This design was run with a modified .lib file in place of the original IHP SG13G2 PDK's. Gate delays, capacitances and power were changed (see the excerpt below), so these are not the results of the original IHP SG13G2. The PDK's .lef, .gds and wire RC files are unchanged.

File: src/rtl/bcd_pkg.sv
// bcd_pkg: shared FSM encoding, BCD digit limit and result-width helper.
package bcd_pkg;

    typedef enum logic [1:0] {
        IDLE = 2'd0,
        LOAD = 2'd1,
        CONV = 2'd2,
        FIN  = 2'd3
    } bcd_state_t;

    localparam logic [3:0] BCD_MAX_DIGIT = 4'd9;

    // Smallest BIN_W with 2^BIN_W > 10^digits - 1.
    function automatic int min_bin_w(input int digits);
        int v;
        v = 1;
        for (int i = 0; i < digits; i++) v = v * 10;
        return $clog2(v);
    endfunction

endpackage

File: src/rtl/bcd_digit_valid.sv
// bcd_digit_valid: flags a nibble as a legal BCD digit (0..9).
module bcd_digit_valid
    import bcd_pkg::*;
(
    input  logic [3:0] digit_i,
    output logic       valid_o
);

    assign valid_o = (digit_i <= BCD_MAX_DIGIT);

endmodule

File: src/rtl/bcd_to_binary_serial.sv
// bcd_to_binary_serial: packed BCD to binary, one digit per clock, MS digit first,
// with per-digit validation and a start/busy/done handshake.
module bcd_to_binary_serial
    import bcd_pkg::*;
#(
    parameter int DIGITS = 4,
    parameter int BIN_W  = 14
) (
    input  logic                  CLOCK_50,
    input  logic                  resetn,
    input  logic                  start,
    input  logic [4*DIGITS-1:0]   bcd_in,
    output logic                  busy,
    output logic                  done,
    output logic [BIN_W-1:0]      bin_out,
    output logic                  err,
    output logic [2:0]            err_digit
);

    bcd_state_t          state_q, state_d;
    logic [BIN_W-1:0]    acc_q, acc_d, bin_q, bin_d, acc_mac;
    logic [4*DIGITS-1:0] opr_q, opr_d;
    logic [2:0]          cnt_q, cnt_d, errd_q, errd_d;
    logic                err_q, err_d;
    logic [3:0]          digit;
    logic                digit_ok;

    assign digit   = 4'(opr_q >> {cnt_q, 2'b00});
    assign acc_mac = (acc_q << 3) + (acc_q << 1) + BIN_W'(digit);

    bcd_digit_valid u_valid (
        .digit_i (digit),
        .valid_o (digit_ok)
    );

    always_comb begin
        state_d = state_q;
        acc_d   = acc_q;
        opr_d   = opr_q;
        cnt_d   = cnt_q;
        bin_d   = bin_q;
        err_d   = err_q;
        errd_d  = errd_q;
        case (state_q)
            IDLE: if (start) begin
                opr_d   = bcd_in;
                acc_d   = '0;
                cnt_d   = 3'(DIGITS - 1);
                state_d = LOAD;
            end
            LOAD: state_d = CONV;
            CONV: if (!digit_ok) begin
                err_d   = 1'b1;
                errd_d  = cnt_q;
                bin_d   = '0;
                state_d = FIN;
            end else begin
                acc_d = acc_mac;
                // Results are latched on entry to FIN so they are valid alongside done.
                if (cnt_q == 3'd0) begin
                    bin_d   = acc_mac;
                    err_d   = 1'b0;
                    errd_d  = 3'd0;
                    state_d = FIN;
                end else begin
                    cnt_d = cnt_q - 3'd1;
                end
            end
            FIN:  state_d = IDLE;
            default: state_d = IDLE;
        endcase
    end

    always_ff @(posedge CLOCK_50 or negedge resetn) begin
        if (!resetn) begin
            state_q <= IDLE;
            acc_q   <= '0;
            opr_q   <= '0;
            cnt_q   <= '0;
            bin_q   <= '0;
            err_q   <= 1'b0;
            errd_q  <= '0;
        end else begin
            state_q <= state_d;
            acc_q   <= acc_d;
            opr_q   <= opr_d;
            cnt_q   <= cnt_d;
            bin_q   <= bin_d;
            err_q   <= err_d;
            errd_q  <= errd_d;
        end
    end

    assign busy      = (state_q == LOAD) || (state_q == CONV);
    assign done      = (state_q == FIN);
    assign bin_out   = bin_q;
    assign err       = err_q;
    assign err_digit = errd_q;

endmodule

File: config.mk
export PLATFORM = ihp-sg13g2
export DESIGN_NAME = bcd_to_binary_serial
export DESIGN_NICKNAME = d
export VERILOG_FILES = /design/src/rtl/bcd_pkg.sv /design/src/rtl/bcd_digit_valid.sv /design/src/rtl/bcd_to_binary_serial.sv
export SDC_FILE = /design/constraint.sdc
export NUM_CORES = 1
export LEC_CHECK = 0
export BUFFER_PORTS_ARGS = -buffer_cell sg13g2_buf_4
export CORE_UTILIZATION = 45
export CTS_BUF_LIST = sg13g2_buf_4 sg13g2_buf_8 sg13g2_buf_16
export CTS_CLUSTER_SIZE = 7
export DETAILED_ROUTE_END_ITERATION = 7
export LIB_FILES = /design/modified/sg13g2_stdcell_typ_1p20V_25C.lib
export PLACE_DENSITY = 0.67
export RECOVER_POWER = 25
export SETUP_SLACK_MARGIN = 0.05
export SYNTH_ARGS = -nofsm -noshare
export SYNTH_HDL_FRONTEND = slang
export SYNTH_SLANG_ARGS = --single-unit
File: constraint.sdc
create_clock -name CLOCK_50 -period 2.94 [get_ports CLOCK_50]
set_input_delay 0.588 -clock CLOCK_50 [delete_from_list [all_inputs] [get_ports CLOCK_50]]
set_output_delay 0.588 -clock CLOCK_50 [all_outputs]
set_load 0.01 [all_outputs]
File: ihp-sg13g2_excerpts/config.mk
# Some lines of ihp-sg13g2/config.mk
# A value set with ?= is a default, which the design's own settings replace.
export DONT_USE_CELLS += \
sg13g2_lgcp_1 \
sg13g2_sighold \
sg13g2_slgcp_1 \
sg13g2_dfrbp_2
export MIN_ROUTING_LAYER    ?= Metal2
export MAX_ROUTING_LAYER    ?= Metal5
File: ihp-sg13g2_excerpts/tech.lef
# Some lines of ihp-sg13g2/lef/sg13g2_tech.lef
LAYER Metal1
  TYPE ROUTING ;
  DIRECTION HORIZONTAL ;
  PITCH 0.42 ;
  WIDTH 0.16 ;
END Metal1
LAYER Metal2
  TYPE ROUTING ;
  DIRECTION VERTICAL ;
  PITCH 0.48 ;
  WIDTH 0.20 ;
END Metal2
LAYER Metal3
  TYPE ROUTING ;
  DIRECTION HORIZONTAL ;
  PITCH 0.42 ;
  WIDTH 0.20 ;
END Metal3
LAYER Metal4
  TYPE ROUTING ;
  DIRECTION VERTICAL ;
  PITCH 0.48 ;
  WIDTH 0.20 ;
END Metal4
LAYER Metal5
  TYPE ROUTING ;
  DIRECTION HORIZONTAL ;
  PITCH 0.42 ;
  WIDTH 0.20 ;
END Metal5
# Some lines of ihp-sg13g2/lef/sg13g2_stdcell.lef
SITE CoreSite
  CLASS CORE ;
  SIZE 0.48 BY 3.78 ;
END CoreSite
File: ihp-sg13g2_excerpts/setRC.tcl
# Some lines of ihp-sg13g2/setRC.tcl
# kohm/um and pF/um, for estimates until the routed wires are extracted.
set_layer_rc -layer Metal2 -resistance 2.53519E-03 -capacitance 1.69121E-04
set_layer_rc -layer Metal3 -resistance 1.54329E-03 -capacitance 1.82832E-04
set_layer_rc -layer Metal4 -resistance 6.31424E-04 -capacitance 1.66454E-04
set_layer_rc -layer Metal5 -resistance 6.84051E-04 -capacitance 8.57431E-05
set_wire_rc -signal -resistance 2.07259E-03 -capacitance 1.73072E-04
set_wire_rc -clock -resistance 2.48603E-03 -capacitance 1.44812E-04
File: ihp-sg13g2_excerpts/modified/cells.lib
/* modified .lib: these are not the original PDK's values */
/* An excerpt, not the whole library; the values are the modified ones that the flow read. Cells:
   for some kinds of gate, the type with the most instances after synthesis of run 1. It also covers
   part of the worst setup path after layout of run 1. Some of that path's arcs have their delay
   table, with only the index points near the path's slews and loads. Of an arc's conditions, only
   those that set its delay on the path are kept. The other tables are samples, cut to their first
   index points. Everything else is left out. */
/* /design/modified/sg13g2_stdcell_typ_1p20V_25C.lib (modified) */
library (sg13g2_stdcell_typ_1p20V_25C) {
  delay_model : table_lookup;
  capacitive_load_unit (1,pf);
  leakage_power_unit : "1pW";
  time_unit : "1ns";
  voltage_unit : "1V";
  nom_voltage : 1.2;
  power_lut_template (POWER_7x7ds1) {
    variable_1 : input_transition_time;
    variable_2 : total_output_net_capacitance;
  }
  lu_table_template (TIMING_DELAY_7x7ds1) {
    variable_1 : input_net_transition;
    variable_2 : total_output_net_capacitance;
  }
  power_lut_template (passive_POWER_7x1ds1) {
    variable_1 : input_transition_time;
  }
  cell (sg13g2_a21o_2) {
    area : 14.5152;
    pin (X) {
      direction : "output";
      function : "((A1*A2)+B1)";
      timing () {
        related_pin : "A2";
        timing_sense : positive_unate;
        timing_type : combinational;
        when : "!B1";
        cell_fall (TIMING_DELAY_7x7ds1) {
          index_1 ("0.0966, 0.174");
          index_2 ("0.001, 0.0468");
          values ( \
            "0.107267, 0.159941", \
            "0.123708, 0.177264" \
          );
        }
      }
    }
    pin (A1) {
      direction : "input";
      capacitance : 0.00333354;
    }
    pin (A2) {
      direction : "input";
      capacitance : 0.00332624;
    }
    pin (B1) {
      direction : "input";
      capacitance : 0.00316081;
    }
  }
  cell (sg13g2_a21oi_1) {
    area : 9.072;
    cell_leakage_power : 220.941;
    pin (Y) {
      direction : "output";
      function : "!((A1*A2)+B1)";
      timing () {
        related_pin : "A2";
        timing_sense : negative_unate;
        timing_type : combinational;
        cell_fall (TIMING_DELAY_7x7ds1) {
          index_1 ("0.174, 0.3294");
          index_2 ("0.001, 0.0234, 0.039");
          values ( \
            "0.06219, 0.141388, 0.187042", \
            "0.0800945, 0.177655, 0.228613" \
          );
        }
      }
    }
    pin (A1) {
      direction : "input";
      capacitance : 0.00346601;
    }
    pin (A2) {
      direction : "input";
      capacitance : 0.00350691;
    }
    pin (B1) {
      direction : "input";
      capacitance : 0.00331003;
    }
  }
  cell (sg13g2_and2_1) {
    area : 9.072;
    cell_leakage_power : 403.197;
    pin (X) {
      direction : "output";
      function : "(A*B)";
    }
    pin (A) {
      direction : "input";
      capacitance : 0.0030765;
    }
    pin (B) {
      direction : "input";
      capacitance : 0.00306871;
    }
  }
  cell (sg13g2_and3_1) {
    area : 12.7008;
    pin (X) {
      direction : "output";
      function : "(A*B*C)";
      timing () {
        related_pin : "B";
        timing_sense : positive_unate;
        timing_type : combinational;
        cell_fall (TIMING_DELAY_7x7ds1) {
          index_1 ("0.0186, 0.0966");
          index_2 ("0.001, 0.0234");
          values ( \
            "0.0492433, 0.092475", \
            "0.0768735, 0.120891" \
          );
        }
      }
    }
    pin (A) {
      direction : "input";
      capacitance : 0.00306822;
    }
    pin (B) {
      direction : "input";
      capacitance : 0.00304244;
    }
    pin (C) {
      direction : "input";
      capacitance : 0.0030522;
    }
  }
  cell (sg13g2_buf_1) {
    area : 7.2576;
    cell_leakage_power : 253.729;
    pin (X) {
      direction : "output";
      function : "A";
      timing () {
        related_pin : "A";
        timing_sense : positive_unate;
        timing_type : combinational;
        cell_rise (TIMING_DELAY_7x7ds1) {
          index_1 ("0.0186, 0.0966");
          index_2 ("0.001, 0.0234, 0.039");
          values ( \
            "0.0521859, 0.121081, 0.166836", \
            "0.087123, 0.156689, 0.202519" \
          );
        }
      }
    }
    pin (A) {
      direction : "input";
      capacitance : 0.00181071;
    }
  }
  cell (sg13g2_dfrbpq_1) {
    area : 48.9888;
    cell_leakage_power : 745.353;
    pin (Q) {
      direction : "output";
      function : "IQ";
      timing () {
        related_pin : "CLK";
        timing_sense : non_unate;
        timing_type : rising_edge;
        cell_rise (TIMING_DELAY_7x7ds1) {
          index_1 ("0.0186, 0.0966");
          index_2 ("0.0234, 0.039, 0.0648");
          values ( \
            "0.254789, 0.304603, 0.387253", \
            "0.298657, 0.348604, 0.430843" \
          );
        }
      }
    }
    pin (CLK) {
      direction : "input";
      capacitance : 0.00246502;
      internal_power () {
        rise_power (passive_POWER_7x1ds1) {
          index_1 ("0.0186, 0.0966");
          values ( \
            "0.0125934, 0.012153" \
          );
        }
      }
    }
    pin (D) {
      direction : "input";
      capacitance : 0.00126346;
    }
    pin (RESET_B) {
      direction : "input";
      capacitance : 0.00452713;
    }
    ff (IQ,IQN) {
      clear : "RESET_B'";
      clocked_on : "CLK";
      next_state : "D";
    }
  }
  cell (sg13g2_inv_1) {
    area : 5.4432;
    cell_leakage_power : 171.369;
    pin (Y) {
      direction : "output";
      function : "!(A)";
      timing () {
        related_pin : "A";
        timing_sense : negative_unate;
        timing_type : combinational;
        cell_rise (TIMING_DELAY_7x7ds1) {
          index_1 ("0.0186, 0.0966, 0.174");
          index_2 ("0.001, 0.0234");
          values ( \
            "0.0193308, 0.0798031", \
            "0.0374434, 0.119736", \
            "0.0464917, 0.151368" \
          );
        }
      }
    }
    pin (A) {
      direction : "input";
      capacitance : 0.0031542;
    }
  }
  cell (sg13g2_mux2_1) {
    area : 18.144;
    cell_leakage_power : 544.409;
    pin (X) {
      direction : "output";
      function : "(!S*A0)+(S*A1)";
    }
    pin (A0) {
      direction : "input";
      capacitance : 0.00283616;
    }
    pin (A1) {
      direction : "input";
      capacitance : 0.0029423;
    }
    pin (S) {
      direction : "input";
      capacitance : 0.00515132;
    }
  }
  cell (sg13g2_mux4_1) {
    area : 38.1024;
    pin (X) {
      direction : "output";
      function : "(A0*(!S0*!S1))+(A1*(S0*!S1))+(A2*(!S0*S1))+(A3*(S0*S1))";
      timing () {
        related_pin : "S0";
        timing_sense : negative_unate;
        timing_type : combinational;
        when : "(A2 * !A3 * S1)";
        cell_fall (TIMING_DELAY_7x7ds1) {
          index_1 ("0.0966, 0.174, 0.3294, 0.6408");
          index_2 ("0.0234, 0.039, 0.0648");
          values ( \
            "0.371973, 0.419567, 0.490928", \
            "0.401672, 0.448749, 0.520323", \
            "0.445299, 0.492185, 0.563739", \
            "0.51113, 0.55786, 0.629218" \
          );
        }
      }
    }
    pin (A0) {
      direction : "input";
      capacitance : 0.00283805;
    }
    pin (A1) {
      direction : "input";
      capacitance : 0.00281493;
    }
    pin (A2) {
      direction : "input";
      capacitance : 0.00283667;
    }
    pin (A3) {
      direction : "input";
      capacitance : 0.00289967;
    }
    pin (S0) {
      direction : "input";
      capacitance : 0.00841376;
    }
    pin (S1) {
      direction : "input";
      capacitance : 0.00511841;
    }
  }
  cell (sg13g2_nand2_1) {
    area : 7.2576;
    cell_leakage_power : 164.116;
    pin (Y) {
      direction : "output";
      function : "!(A*B)";
    }
    pin (A) {
      direction : "input";
      capacitance : 0.00268391;
    }
    pin (B) {
      direction : "input";
      capacitance : 0.00276965;
    }
  }
  cell (sg13g2_nand3b_1) {
    area : 12.7008;
    pin (Y) {
      direction : "output";
      function : "!(!A_N*B*C)";
      timing () {
        related_pin : "B";
        timing_sense : negative_unate;
        timing_type : combinational;
        cell_rise (TIMING_DELAY_7x7ds1) {
          index_1 ("0.0186, 0.0966");
          index_2 ("0.001, 0.0234");
          values ( \
            "0.0306352, 0.0979075", \
            "0.0598891, 0.143442" \
          );
        }
      }
    }
    pin (A_N) {
      direction : "input";
      capacitance : 0.00206698;
    }
    pin (B) {
      direction : "input";
      capacitance : 0.00276497;
    }
    pin (C) {
      direction : "input";
      capacitance : 0.00278055;
    }
  }
  cell (sg13g2_nor2_1) {
    area : 7.2576;
    cell_leakage_power : 199.846;
    pin (Y) {
      direction : "output";
      function : "!(A+B)";
      timing () {
        related_pin : "A";
        timing_sense : negative_unate;
        timing_type : combinational;
        cell_rise (TIMING_DELAY_7x7ds1) {
          index_1 ("0.0186, 0.0966, 0.174");
          index_2 ("0.001, 0.0234, 0.039");
          values ( \
            "0.0369142, 0.152167, 0.231172", \
            "0.0577373, 0.179555, 0.258826", \
            "0.0690518, 0.203452, 0.283735" \
          );
        }
      }
    }
    pin (A) {
      direction : "input";
      capacitance : 0.00377044;
    }
    pin (B) {
      direction : "input";
      capacitance : 0.00361963;
    }
  }
  cell (sg13g2_o21ai_1) {
    area : 9.072;
    cell_leakage_power : 274.809;
    pin (Y) {
      direction : "output";
      function : "!((A1+A2)*B1)";
      timing () {
        related_pin : "A1";
        timing_sense : negative_unate;
        timing_type : combinational;
        cell_rise (TIMING_DELAY_7x7ds1) {
          index_1 ("0.0186, 0.0966");
          index_2 ("0.001, 0.0234, 0.039");
          values ( \
            "0.0728572, 0.243753, 0.360773", \
            "0.10393, 0.279075, 0.396402" \
          );
        }
      }
      internal_power () {
        related_pin : "B1";
        rise_power (POWER_7x7ds1) {
          index_1 ("0.0186, 0.0966");
          index_2 ("0.001, 0.0234");
          values ( \
            "0.00222672, 0.00290197", \
            "0.00202507, 0.00259164" \
          );
        }
      }
    }
    pin (A1) {
      direction : "input";
      capacitance : 0.00407958;
    }
    pin (A2) {
      direction : "input";
      capacitance : 0.00404213;
    }
    pin (B1) {
      direction : "input";
      capacitance : 0.00388365;
    }
  }
  cell (sg13g2_or2_1) {
    area : 9.072;
    cell_leakage_power : 195.321;
    pin (X) {
      direction : "output";
      function : "(A+B)";
    }
    pin (A) {
      direction : "input";
      capacitance : 0.0025675;
    }
    pin (B) {
      direction : "input";
      capacitance : 0.002389;
    }
  }
  cell (sg13g2_or3_1) {
    area : 12.7008;
    pin (X) {
      direction : "output";
      function : "(A+B+C)";
      timing () {
        related_pin : "B";
        timing_sense : positive_unate;
        timing_type : combinational;
        cell_fall (TIMING_DELAY_7x7ds1) {
          index_1 ("0.0186, 0.0966");
          index_2 ("0.001, 0.0234");
          values ( \
            "0.137074, 0.217311", \
            "0.167211, 0.247734" \
          );
        }
      }
    }
    pin (A) {
      direction : "input";
      capacitance : 0.002698;
    }
    pin (B) {
      direction : "input";
      capacitance : 0.00262874;
    }
    pin (C) {
      direction : "input";
      capacitance : 0.0024992;
    }
  }
  cell (sg13g2_tielo) {
    area : 7.2576;
    cell_leakage_power : 84.4581;
    pin (L_LO) {
      direction : "output";
      function : "0";
    }
  }
  cell (sg13g2_xnor2_1) {
    area : 14.5152;
    cell_leakage_power : 420.697;
    pin (Y) {
      direction : "output";
      function : "!(A^B)";
      timing () {
        related_pin : "A";
        timing_sense : non_unate;
        timing_type : combinational;
        cell_rise (TIMING_DELAY_7x7ds1) {
          index_1 ("0.0186, 0.0966, 0.174");
          index_2 ("0.001, 0.0234");
          values ( \
            "0.0511323, 0.17523", \
            "0.0770215, 0.205468", \
            "0.0931044, 0.231585" \
          );
        }
      }
      internal_power () {
        related_pin : "B";
        rise_power (POWER_7x7ds1) {
          index_1 ("0.0186, 0.0966");
          index_2 ("0.001, 0.0234, 0.039");
          values ( \
            "0.00954559, 0.00950592, 0.00928936", \
            "0.00914096, 0.00933014, 0.00928417" \
          );
        }
      }
    }
    pin (A) {
      direction : "input";
      capacitance : 0.0047223;
    }
    pin (B) {
      direction : "input";
      capacitance : 0.00427418;
    }
  }
}
Results with the modified .lib:
# --- Cells and area after synthesis of run 1, for the excerpt's cell types ---
synth_cells_by_type:
  columns: ["lib_cell", "n", "total_area_um2"]
  rows:
  - ["dfrbpq_1", 51, 2498.4]
  - ["nand2_1", 44, 319.3]
  - ["o21ai_1", 39, 353.8]
  - ["buf_1", 32, 232.2]
  - ["xnor2_1", 24, 348.4]
  - ["a21oi_1", 24, 217.7]
  - ["inv_1", 23, 125.2]
  - ["mux2_1", 18, 326.6]
  - ["nor2_1", 17, 123.4]
  - ["and2_1", 13, 117.9]
  - ["or2_1", 8, 72.6]
  - ["or3_1", 5, 63.5]
  - ["mux4_1", 4, 152.4]
  - ["nand3b_1", 4, 50.8]
  - ["and3_1", 2, 25.4]
  - ["a21o_2", 1, 14.5]
  - ["tielo", 1, 7.3]
  - ["types not in the excerpt (20)", 92, 1082.9]
  - ["total", 402, 6132.3]

# --- Slew, load and delay along the final worst setup path of run 1 ---
# Loads are pin plus wire capacitance. Wire resistance can move a delay away from a plain table lookup.
layout_launch:
  path_type: "register -> register"
  launch_clk_at_ns: 0.2312
layout_path_arcs:
  columns: ["lib_cell", "pins", "edge_in_out", "wire_delay_in_ns", "in_slew_ns", "fanout", "load_pF", "cell_delay_ns", "t_out_ns"]
  rows:
  - ["dfrbpq_1", "CLK to Q", "rise to rise", 0.0000, 0.0493, 4, 0.0375, 0.3166, 0.5478]
  - ["mux4_1", "S0 to X", "rise to fall", 0.0007, 0.1806, 5, 0.0272, 0.4149, 0.9634]
  - ["a21o_2", "A2 to X", "fall to fall", 0.0004, 0.1298, 5, 0.0223, 0.1388, 1.1027]
  - ["a21o_1", "A1 to X", "fall to fall", 0.0004, 0.0401, 4, 0.0193, 0.1034, 1.2064]
  - ["a221oi_1", "B2 to Y", "fall to rise", 0.0003, 0.0518, 4, 0.0250, 0.2268, 1.4335]
  - ["a21oi_1", "A2 to Y", "rise to fall", 0.0005, 0.2478, 1, 0.0042, 0.0832, 1.5172]
  - ["or3_1", "B to X", "fall to fall", 0.0000, 0.0484, 2, 0.0117, 0.1869, 1.7042]
  - ["and3_1", "B to X", "fall to fall", 0.0002, 0.0636, 2, 0.0131, 0.0886, 1.7930]
  - ["or4_1", "A to X", "fall to fall", 0.0002, 0.0384, 1, 0.0028, 0.2139, 2.0072]
  - ["or3_1", "C to X", "fall to fall", 0.0000, 0.0439, 1, 0.0037, 0.1400, 2.1472]
  - ["nand3b_1", "B to Y", "fall to rise", 0.0000, 0.0382, 1, 0.0017, 0.0402, 2.1874]
layout_capture:
  t_arrival_ns: 2.1874
  required_ns: 3.0410
  path_slack_ns: 0.8537

Results with the modified .lib:
==> metrics.log, run 1 <==
INFO  metric worstPathMaxFanout = 5
INFO  metric rsz_0062_raised_after_global_routing = no
INFO  metric final-max-slew-violation-count = 0
INFO  metric grt-ovfl-total = 0
INFO  metric total_leakage_power = 674 nW
INFO  metric grt_antenna_before_repair = 0
INFO  metric vias = 2,867
INFO  metric required = 3040 ps
INFO  metric tap_cell_count = 0
INFO  metric via_count_of_the_first_global_routing_pass = 3,003
INFO  metric yosysTopAreaCellShare = 40.7%
INFO  metric hold_buf_cts = 0
INFO  metric finClkSkew = 5.76 ps
INFO  metric synth_cell_type_count = 37
INFO  metric diodes = 0
INFO  metric h-tree-depth = 3
INFO  metric totalNegativeSetupSlack = 0 ps
INFO  metric drive_above_1_share = 12.2%
INFO  metric cts_made_buffers = 9
INFO  metric drt.antenna.violating_nets = 0
INFO  metric setup.worst_path.start_class = flip-flop
INFO  metric min_period = 2090 ps
INFO  metric cts_setup_buffers = 0
INFO  metric crit_type = flip-flop to flip-flop
INFO  metric grt_pass1_wl = 19.2 mm
INFO  metric cts_tree = done
INFO  metric cts.root.buffer_cell = buf_4
INFO  metric final_non_filler_cell_total = 450
INFO  metric initial_util = 46.6%
INFO  metric drt_drc_violations_left = 0
INFO  metric finalWeightedCongestion = 0.498
INFO  metric mappedNetlistNets = 421
INFO  metric synth.ff_latch_count = 51
INFO  metric area_growth_syn_to_layout = 10.5%
INFO  metric final_design_area_no_fill = 6780 um^2
INFO  metric leading_cell_types_by_count_after_synthesis = dfrbpq_1 (51), nand2_1 (44), o21ai_1 (39), buf_1 (32)
INFO  metric die_width = 152 um
INFO  metric synth.avg_cell_area = 15.3 um^2
INFO  metric cp_data_arrival_time = 2190 ps
INFO  metric timing.hold.worst_path_depth = 1
INFO  metric synth.yosys.seq_area_share = 40.7%
INFO  metric core_area = 13,200 um^2
INFO  metric cap_violations = 0
INFO  metric synth_area = 6130 um^2
INFO  metric worstMarginPinSlew = 540 ps
INFO  metric die_h = 152 um
INFO  metric layout_worst_path_cycle_share = 71.0%
INFO  metric final-setup-viol-count = 0
INFO  metric finalCoreUtilization = 51.4%
INFO  metric synth_largest_area_cell = dfrbpq_1
INFO  metric pin_count_of_the_biggest_net_entering_global_routing = 9
INFO  metric gr-usage-all-layers = 7.00%
INFO  metric synth.top_cells.by_area = dfrbpq_1 (41%), o21ai_1 (5.8%), xnor2_1 (5.7%), mux2_1 (5.3%), nand2_1 (5.2%)
INFO  metric fp-row-count = 30
INFO  metric synth_flop_cell = dfrbpq_1
INFO  metric type_of_the_worst_min_delay_path = flip-flop to flip-flop
INFO  metric synth.most_common_cell = dfrbpq_1
INFO  metric routedWlPerCell = 25.2 um
INFO  metric status = finished clean
INFO  metric tritoncts_num_sinks = 51
INFO  metric final_hold_viol_count = 0
INFO  metric syn-instance-count = 402
INFO  metric final_net_count = 466
INFO  metric maxSlewHeadroom = 78.4%
INFO  metric drt-vias-per-instance = 6.37
INFO  metric post-dp-hpwl = 9.18 mm
INFO  metric cts.reportedPaths.clkPinSlew = 50 ps
INFO  metric worstRegToRegCells = 10
INFO  metric post_cts_resized = 0
INFO  metric power.ir.vdd_worst = 5840 uV
INFO  metric design.portCount = 39
INFO  metric routed_wl = 11.3 mm
INFO  metric numPlacedInstances = 436
INFO  metric floorplan.die_area = 23,000 um^2
INFO  metric clk-insertion-delay-late = 230 ps
INFO  metric drv_fanout = 0
INFO  metric power.density = 577 nW/um^2
INFO  metric port_buffers = 37
INFO  metric setup.worst_path.end_class = flip-flop
INFO  metric synth-warning-count = 1
INFO  metric drt_first_pass_iters = 4
INFO  metric placed_cell_area = 6580 um^2
INFO  metric max_freq = 0.479 GHz
INFO  metric drt-initial-drc-count = 229
INFO  metric clock_tree_buf_depth = 2
-- path summary, 6_finish.rpt --
kind	startpoint	to	slack, ps
setup / recovery	cnt_q[0]	bin_out[13]	850
setup reg to reg	cnt_q[0]	bin_out[13]	850
hold / removal	bin_out[5]	bin_out[5]	320
min in group asynchronous	resetn	bin_out[12]	670
max in group asynchronous	resetn	opr_q[7]	1550
hold reg to reg	bin_out[5]	bin_out[5]	320
-- sequential cells by signal (all words and copies together) (netlist names) --
name,cells
opr_q,16
bin_out,14
acc_q,13
cnt_q,3
err_digit,2
state_q,2
err,1
-- report_power, final --
part	switching [mW]	internal [mW]	total, mW
Clock	0.140	0.298	0.439
Combinational	0.832	0.964	1.80
Sequential	0.145	1.53	1.67
Total	1.12	2.79	3.91
-- placed cells by master, fill, tap and decap left out --
master,n
a21o_2,1
xnor2_1,24
buf_1,36
o21ai_1,39
nor2_1,17
or3_1,5
nand2_1,44
nand2_2,1
nor2b_1,7
mux2_1,18
a21oi_1,24
buf_4,50
nor4_1,1
nand3_1,14
a22oi_1,9
or2_1,8
xor2_1,8
nor2_2,1
tielo,1
a21oi_2,1
and4_1,1
and2_1,13
dfrbpq_1,51
mux4_1,4
and3_2,1
nand2b_1,6
nand4_1,3
a221oi_1,9
and3_1,2
a21o_1,13
inv_1,23
or4_1,2
nor3_1,9
nand3b_1,4
-- worst max-delay path, cell delays in order, from the launching register on --
cell      delay, ps
dfrbpq_1        320
mux4_1          410
a21o_2          140
a21o_1          100
a221oi_1        230
a21oi_1          80
or3_1           190
and3_1           90
or4_1           210
or3_1           140
nand3b_1         40
-- routing by layer --
metal	wire [um]	vias up	global-route usage [%]
Metal1	-	1505	-
Metal2	6000	1293	18.4
Metal3	4910	69	10.4
Metal4	438	0	0.276
Metal5	0	-	0
-- area by class of cell --
class                           count  area, um^2
Fill cell                         780        6400
Multi-Input combinational cell    289        3160
Sequential cell                    51        2500
Timing Repair Buffer               72         784
Clock buffer                       14         203
Inverter                           23         125
Tie cell                            1        7.26
-- metrics by stage --
stage | power (mW) | hold slack, ps | worst slack (ps)
floorplan | 3.04 | 307 | 1020
global placement | 3.46 | 299 | 955
detailed placement | 3.49 | 304 | 882
CTS | 3.92 | 320 | 861
global route | 4.14 | 335 | 695
finish | 3.91 | 319 | 854
-- kinds of logic (layout without fill, tap and decap cells) --
kind of cell           Yosys count  after routing  synth area share (%)
AO/OA/AOI/OAI                   96             96                  16.2
XOR/XNOR                        32             32                  7.57
buffers and inverters           61            109                  7.63
flip-flops                      51             51                  40.7
multiplexers                    22             22                  7.81
other                            1              1                 0.118
AND/OR/NAND/NOR                139            139                  19.9
Note: power is estimated with default switching activity, not from simulation.
==> run 2: changes to the inputs <==
--- a/config.mk
+++ b/config.mk
@@ -11,7 +11,7 @@
 export CTS_CLUSTER_SIZE = 7
 export DETAILED_ROUTE_END_ITERATION = 7
 export LIB_FILES = /design/modified/sg13g2_stdcell_typ_1p20V_25C.lib
-export PLACE_DENSITY = 0.67
+export PLACE_DENSITY = 0.7
 export RECOVER_POWER = 25
 export SETUP_SLACK_MARGIN = 0.05
 export SYNTH_ARGS = -nofsm -noshare
==> constraint.sdc (replaced) <==
create_clock -name CLOCK_50 -period 1.65 [get_ports CLOCK_50]
set_input_delay 0.33 -clock CLOCK_50 [delete_from_list [all_inputs] [get_ports CLOCK_50]]
set_output_delay 0.33 -clock CLOCK_50 [all_outputs]
set_load 0.01 [all_outputs]
Results with the modified .lib:
==> run 2 against run 1 <==
  * The run now ends with setup timing unresolved
  * Wire length increased by 11%
  * Worst setup slack got worse by 1100 ps
  * Critical endpoint is now acc_q[9]
  * Sequential power increased by 80%
  * Register-to-register slack got worse by 1100 ps
  * Total power increased by 120%
  * Non-clock buffer count increased by 86
  * Critical path depth increased by 1
  * Critical path type unchanged
==> metrics.log, run 2 (same netlist as run 1, synthesis figures left out) <==
INFO  metric drive_above_1_share = 18.4% (+6.2 points)
INFO  metric grt_antenna_before_repair = 0 (unchanged)
INFO  metric routed_wl = 12.6 mm (+11%)
INFO  metric drt.antenna.violating_nets = 0 (unchanged)
INFO  metric fp-row-count = 30 (unchanged)
INFO  metric tritoncts_num_sinks = 51 (unchanged)
INFO  metric seq_power_share = 35.6% (-7.2 points)
INFO  metric maxSlewHeadroom = 88.3% (+9.9 points)
INFO  metric pin_count_of_the_biggest_net_entering_global_routing = 9 (unchanged)
INFO  metric fin_total_pwr = 8.43 mW (+120%)
INFO  metric drt-initial-drc-count = 245 (+7.0%)
INFO  metric power.switching = 2.29 mW (+100%)
INFO  metric gr-usage-all-layers = 7.45% (+0.44 points)
INFO  metric cp_data_arrival_time = 1990 ps (-200 ps)
INFO  metric most-common-layout-cells = buf_1 (96), buf_4 (55), dfrbpq_1 (50)
INFO  metric final_design_area_no_fill = 7700 um^2 (+14%)
INFO  metric layout_worst_path_cycle_share = 114% (+43 points)
INFO  metric final_non_filler_cell_total = 538 (+20%)
INFO  metric required = 1760 ps (-1280 ps)
INFO  metric fin_ws = -231 ps (-1080 ps)
INFO  metric power.density = 1100 nW/um^2 (+90%)
INFO  metric intPower = 6.14 mW (+120%)
INFO  metric r2r_slack = -230 ps (-1080 ps)
INFO  metric min-delay-start = bcd_in[3]
INFO  metric clock_tree_buf_depth = 2 (unchanged)
INFO  metric final_net_count = 552 (+18%)
INFO  metric cts_tree = done
INFO  metric type_of_the_worst_min_delay_path = primary input to flip-flop
INFO  metric swShare = 27.1% (-1.5 points)
INFO  metric violations = setup timing
INFO  metric post-dp-hpwl = 9.59 mm (+4.5%)
INFO  metric timing.rr.start = cnt_q[0]
INFO  metric initial_util = 46.6% (unchanged)
INFO  metric drt_drc_violations_left = 0 (unchanged)
INFO  metric total_leakage_power = 633 nW (-6.1%)
INFO  metric most_frequent_standard_cell_in_the_layout_excluding_fill_and_tap_cells = buf_1
INFO  metric setup.worst_path.end_class = flip-flop
INFO  metric grt-ovfl-total = 0 (unchanged)
INFO  metric port_buffers = 37 (unchanged)
INFO  metric final-setup-viol-count = 14 (+14)
INFO  metric regMostFlops = opr_q
INFO  metric grt_pass1_wl = 20.4 mm (+6.4%)
INFO  metric worstRegToRegCells = 11 (+1)
INFO  metric drv_fanout = 0 (unchanged)
INFO  metric tap_cell_count = 0 (unchanged)
INFO  metric clockPowerShare = 10.4% (-0.8 points)
INFO  metric h-tree-depth = 3 (unchanged)
INFO  metric via_count_of_the_first_global_routing_pass = 3,265 (+8.7%)
INFO  metric fillCellCount = 705 (-9.6%)
INFO  metric route.metal4.wl = 562 um (+28%)
INFO  metric min_period = 1880 ps (-206 ps)
INFO  metric final_hold_viol_count = 0 (unchanged)
INFO  metric drt-metal2-wl = 6.70 mm (+12%)
INFO  metric power.ir.vdd_worst = 11,000 uV (+88%)
INFO  metric drt_first_pass_iters = 4 (unchanged)
INFO  metric drt-vias-per-instance = 6.00 (-5.9%)
INFO  metric final-max-slew-violation-count = 0 (unchanged)
INFO  metric cts.root.buffer_cell = buf_4
INFO  metric status = complete, but fails checks
INFO  metric timing.rr.end = acc_q[9]
INFO  metric setup.worst_path.start_class = flip-flop
INFO  metric clk-insertion-delay-late = 240 ps (about the same)
INFO  metric core_area = 13,200 um^2 (unchanged)
INFO  metric multi_input_comb_area = 3230 um^2 (+2.1%)
INFO  metric design.portCount = 39 (unchanged)
INFO  metric placement.setup.worst_slack = -183 ps (-1070 ps)
INFO  metric placed_cell_area = 7090 um^2 (+7.8%)
INFO  metric rsz_0062_raised_after_global_routing = yes
INFO  metric cts.reportedPaths.clkPinSlew = 50 ps (about the same)
INFO  metric metal3_wirelength = 5.31 mm (+8.0%)
INFO  metric routedWlPerCell = 23.4 um (-7.3%)
INFO  metric max_freq = 0.532 GHz (+11%)
INFO  metric cap_violations = 0 (unchanged)
INFO  metric numPlacedInstances = 504 (+16%)
INFO  metric area_growth_syn_to_layout = 25.5%
INFO  metric min_to = opr_q[3]
INFO  metric finClkSkew = 9.49 ps (+3.73 ps)
INFO  metric crit_type = flip-flop to flip-flop
INFO  metric floorplan.die_area = 23,000 um^2 (unchanged)
INFO  metric largest_register_ffs = 16 (unchanged)
INFO  metric die_h = 152 um (unchanged)
INFO  metric timing.hold.worst_path_depth = 2 (+1)
INFO  metric die_width = 152 um (unchanged)
INFO  metric vias = 3,227 (+13%)
INFO  metric finalWeightedCongestion = 0.514 (+3.3%)
INFO  metric worstMarginPinSlew = 293 ps (-248 ps)
INFO  metric worstPathMaxFanout = 5 (unchanged)
INFO  metric diodes = 0 (unchanged)
INFO  metric cts_made_buffers = 9 (unchanged)
INFO  metric power_frac_comb = 54.0% (+8.0 points)
INFO  metric register_area = 2500 um^2 (about the same)
run 2: cell count changes in the layout (fill, tap and decap cells not counted), moves of 4 or more:
cell,before,now
buf_1,36,96
nor2_2,1,5
nor2_1,17,13
buf_4,50,55
buf_2,0,14
nand2_1,44,40
buf_8,0,9
nand2_2,1,5
run 2: how the worst max path moves through the flow:
stage	startpoint	end	slack (ps)	cells past startpoint
6_report	cnt_q[0]	acc_q[9]	-230	11
3_3_place_gp	cnt_q[0]	acc_q[9]	-130	11
3_5_place_dp	cnt_q[0]	acc_q[9]	-180	11
4_1_cts	cnt_q[0]	bin_out[13]	-190	11
5_1_grt	cnt_q[0]	bin_out[12]	-370	11
2_1_floorplan	cnt_q[0]	bin_out[13]	-180	12
run 2: critical path, cell delays in order, from the launching register on:
cell and delay, ps:
dfrbpq_2 280, mux4_1 340, xnor2_1 110, nand2_2 70, or4_1 260, buf_2 120
a21oi_2 80, or2_1 110, a221oi_1 60, o21ai_1 120, xnor2_1 120, a21o_1 90
run 2: cell type report:
class	instances	area share, %
multi-input cells	289	41.9
flip-flops and latches	51	32.5
repair buffers	158	20.8
clock buffers	16	3.02
inverters	23	1.70
tie cells	1	0.0943
run 2: power groups by stage:
stage                     Clock (mW)  Combinational [mW]  Sequential [mW]
after floorplan                    0                2.55             2.89
after global placement             0                3.64             3.02
after global routing           0.930                4.88             3.05
after CTS                      0.883                3.94             3.00
final                          0.878                4.55             3.00
after detailed placement           0                3.68             3.03
run 2: through the flow:
| step | setup TNS [ps] | hold slack, ps | util (%) |
|---|---|---|---|
| global placement | -797 | 301 | 53.9 |
| CTS | -1720 | 291 | 56.9 |
| floorplan | -783 | 307 | - |
| global route | -4890 | 271 | 58.4 |
| detailed placement | -1250 | 303 | 53.9 |
| finish | -2080 | 304 | 58.4 |
run 2: repair_timing:
item	4_1_cts	5_1_grt
setup buffers	17	9
pin swaps	23	26
gates resized for setup	17	30
gates cloned	0	0
hold buffers	0	0
setup endpoints to repair	23	31
run 2: per-layer routing:
| layer | part of all wire [%] | vias up | global-route usage, % |
|---|---|---|---|
| Metal1 | - | 1688 | - |
| Metal2 | 53 | 1440 | 19.6 |
| Metal3 | 42 | 94 | 11.2 |
| Metal5 | 0.095 | - | 0 |
| Metal4 | 4.5 | 5 | 0.0394 |
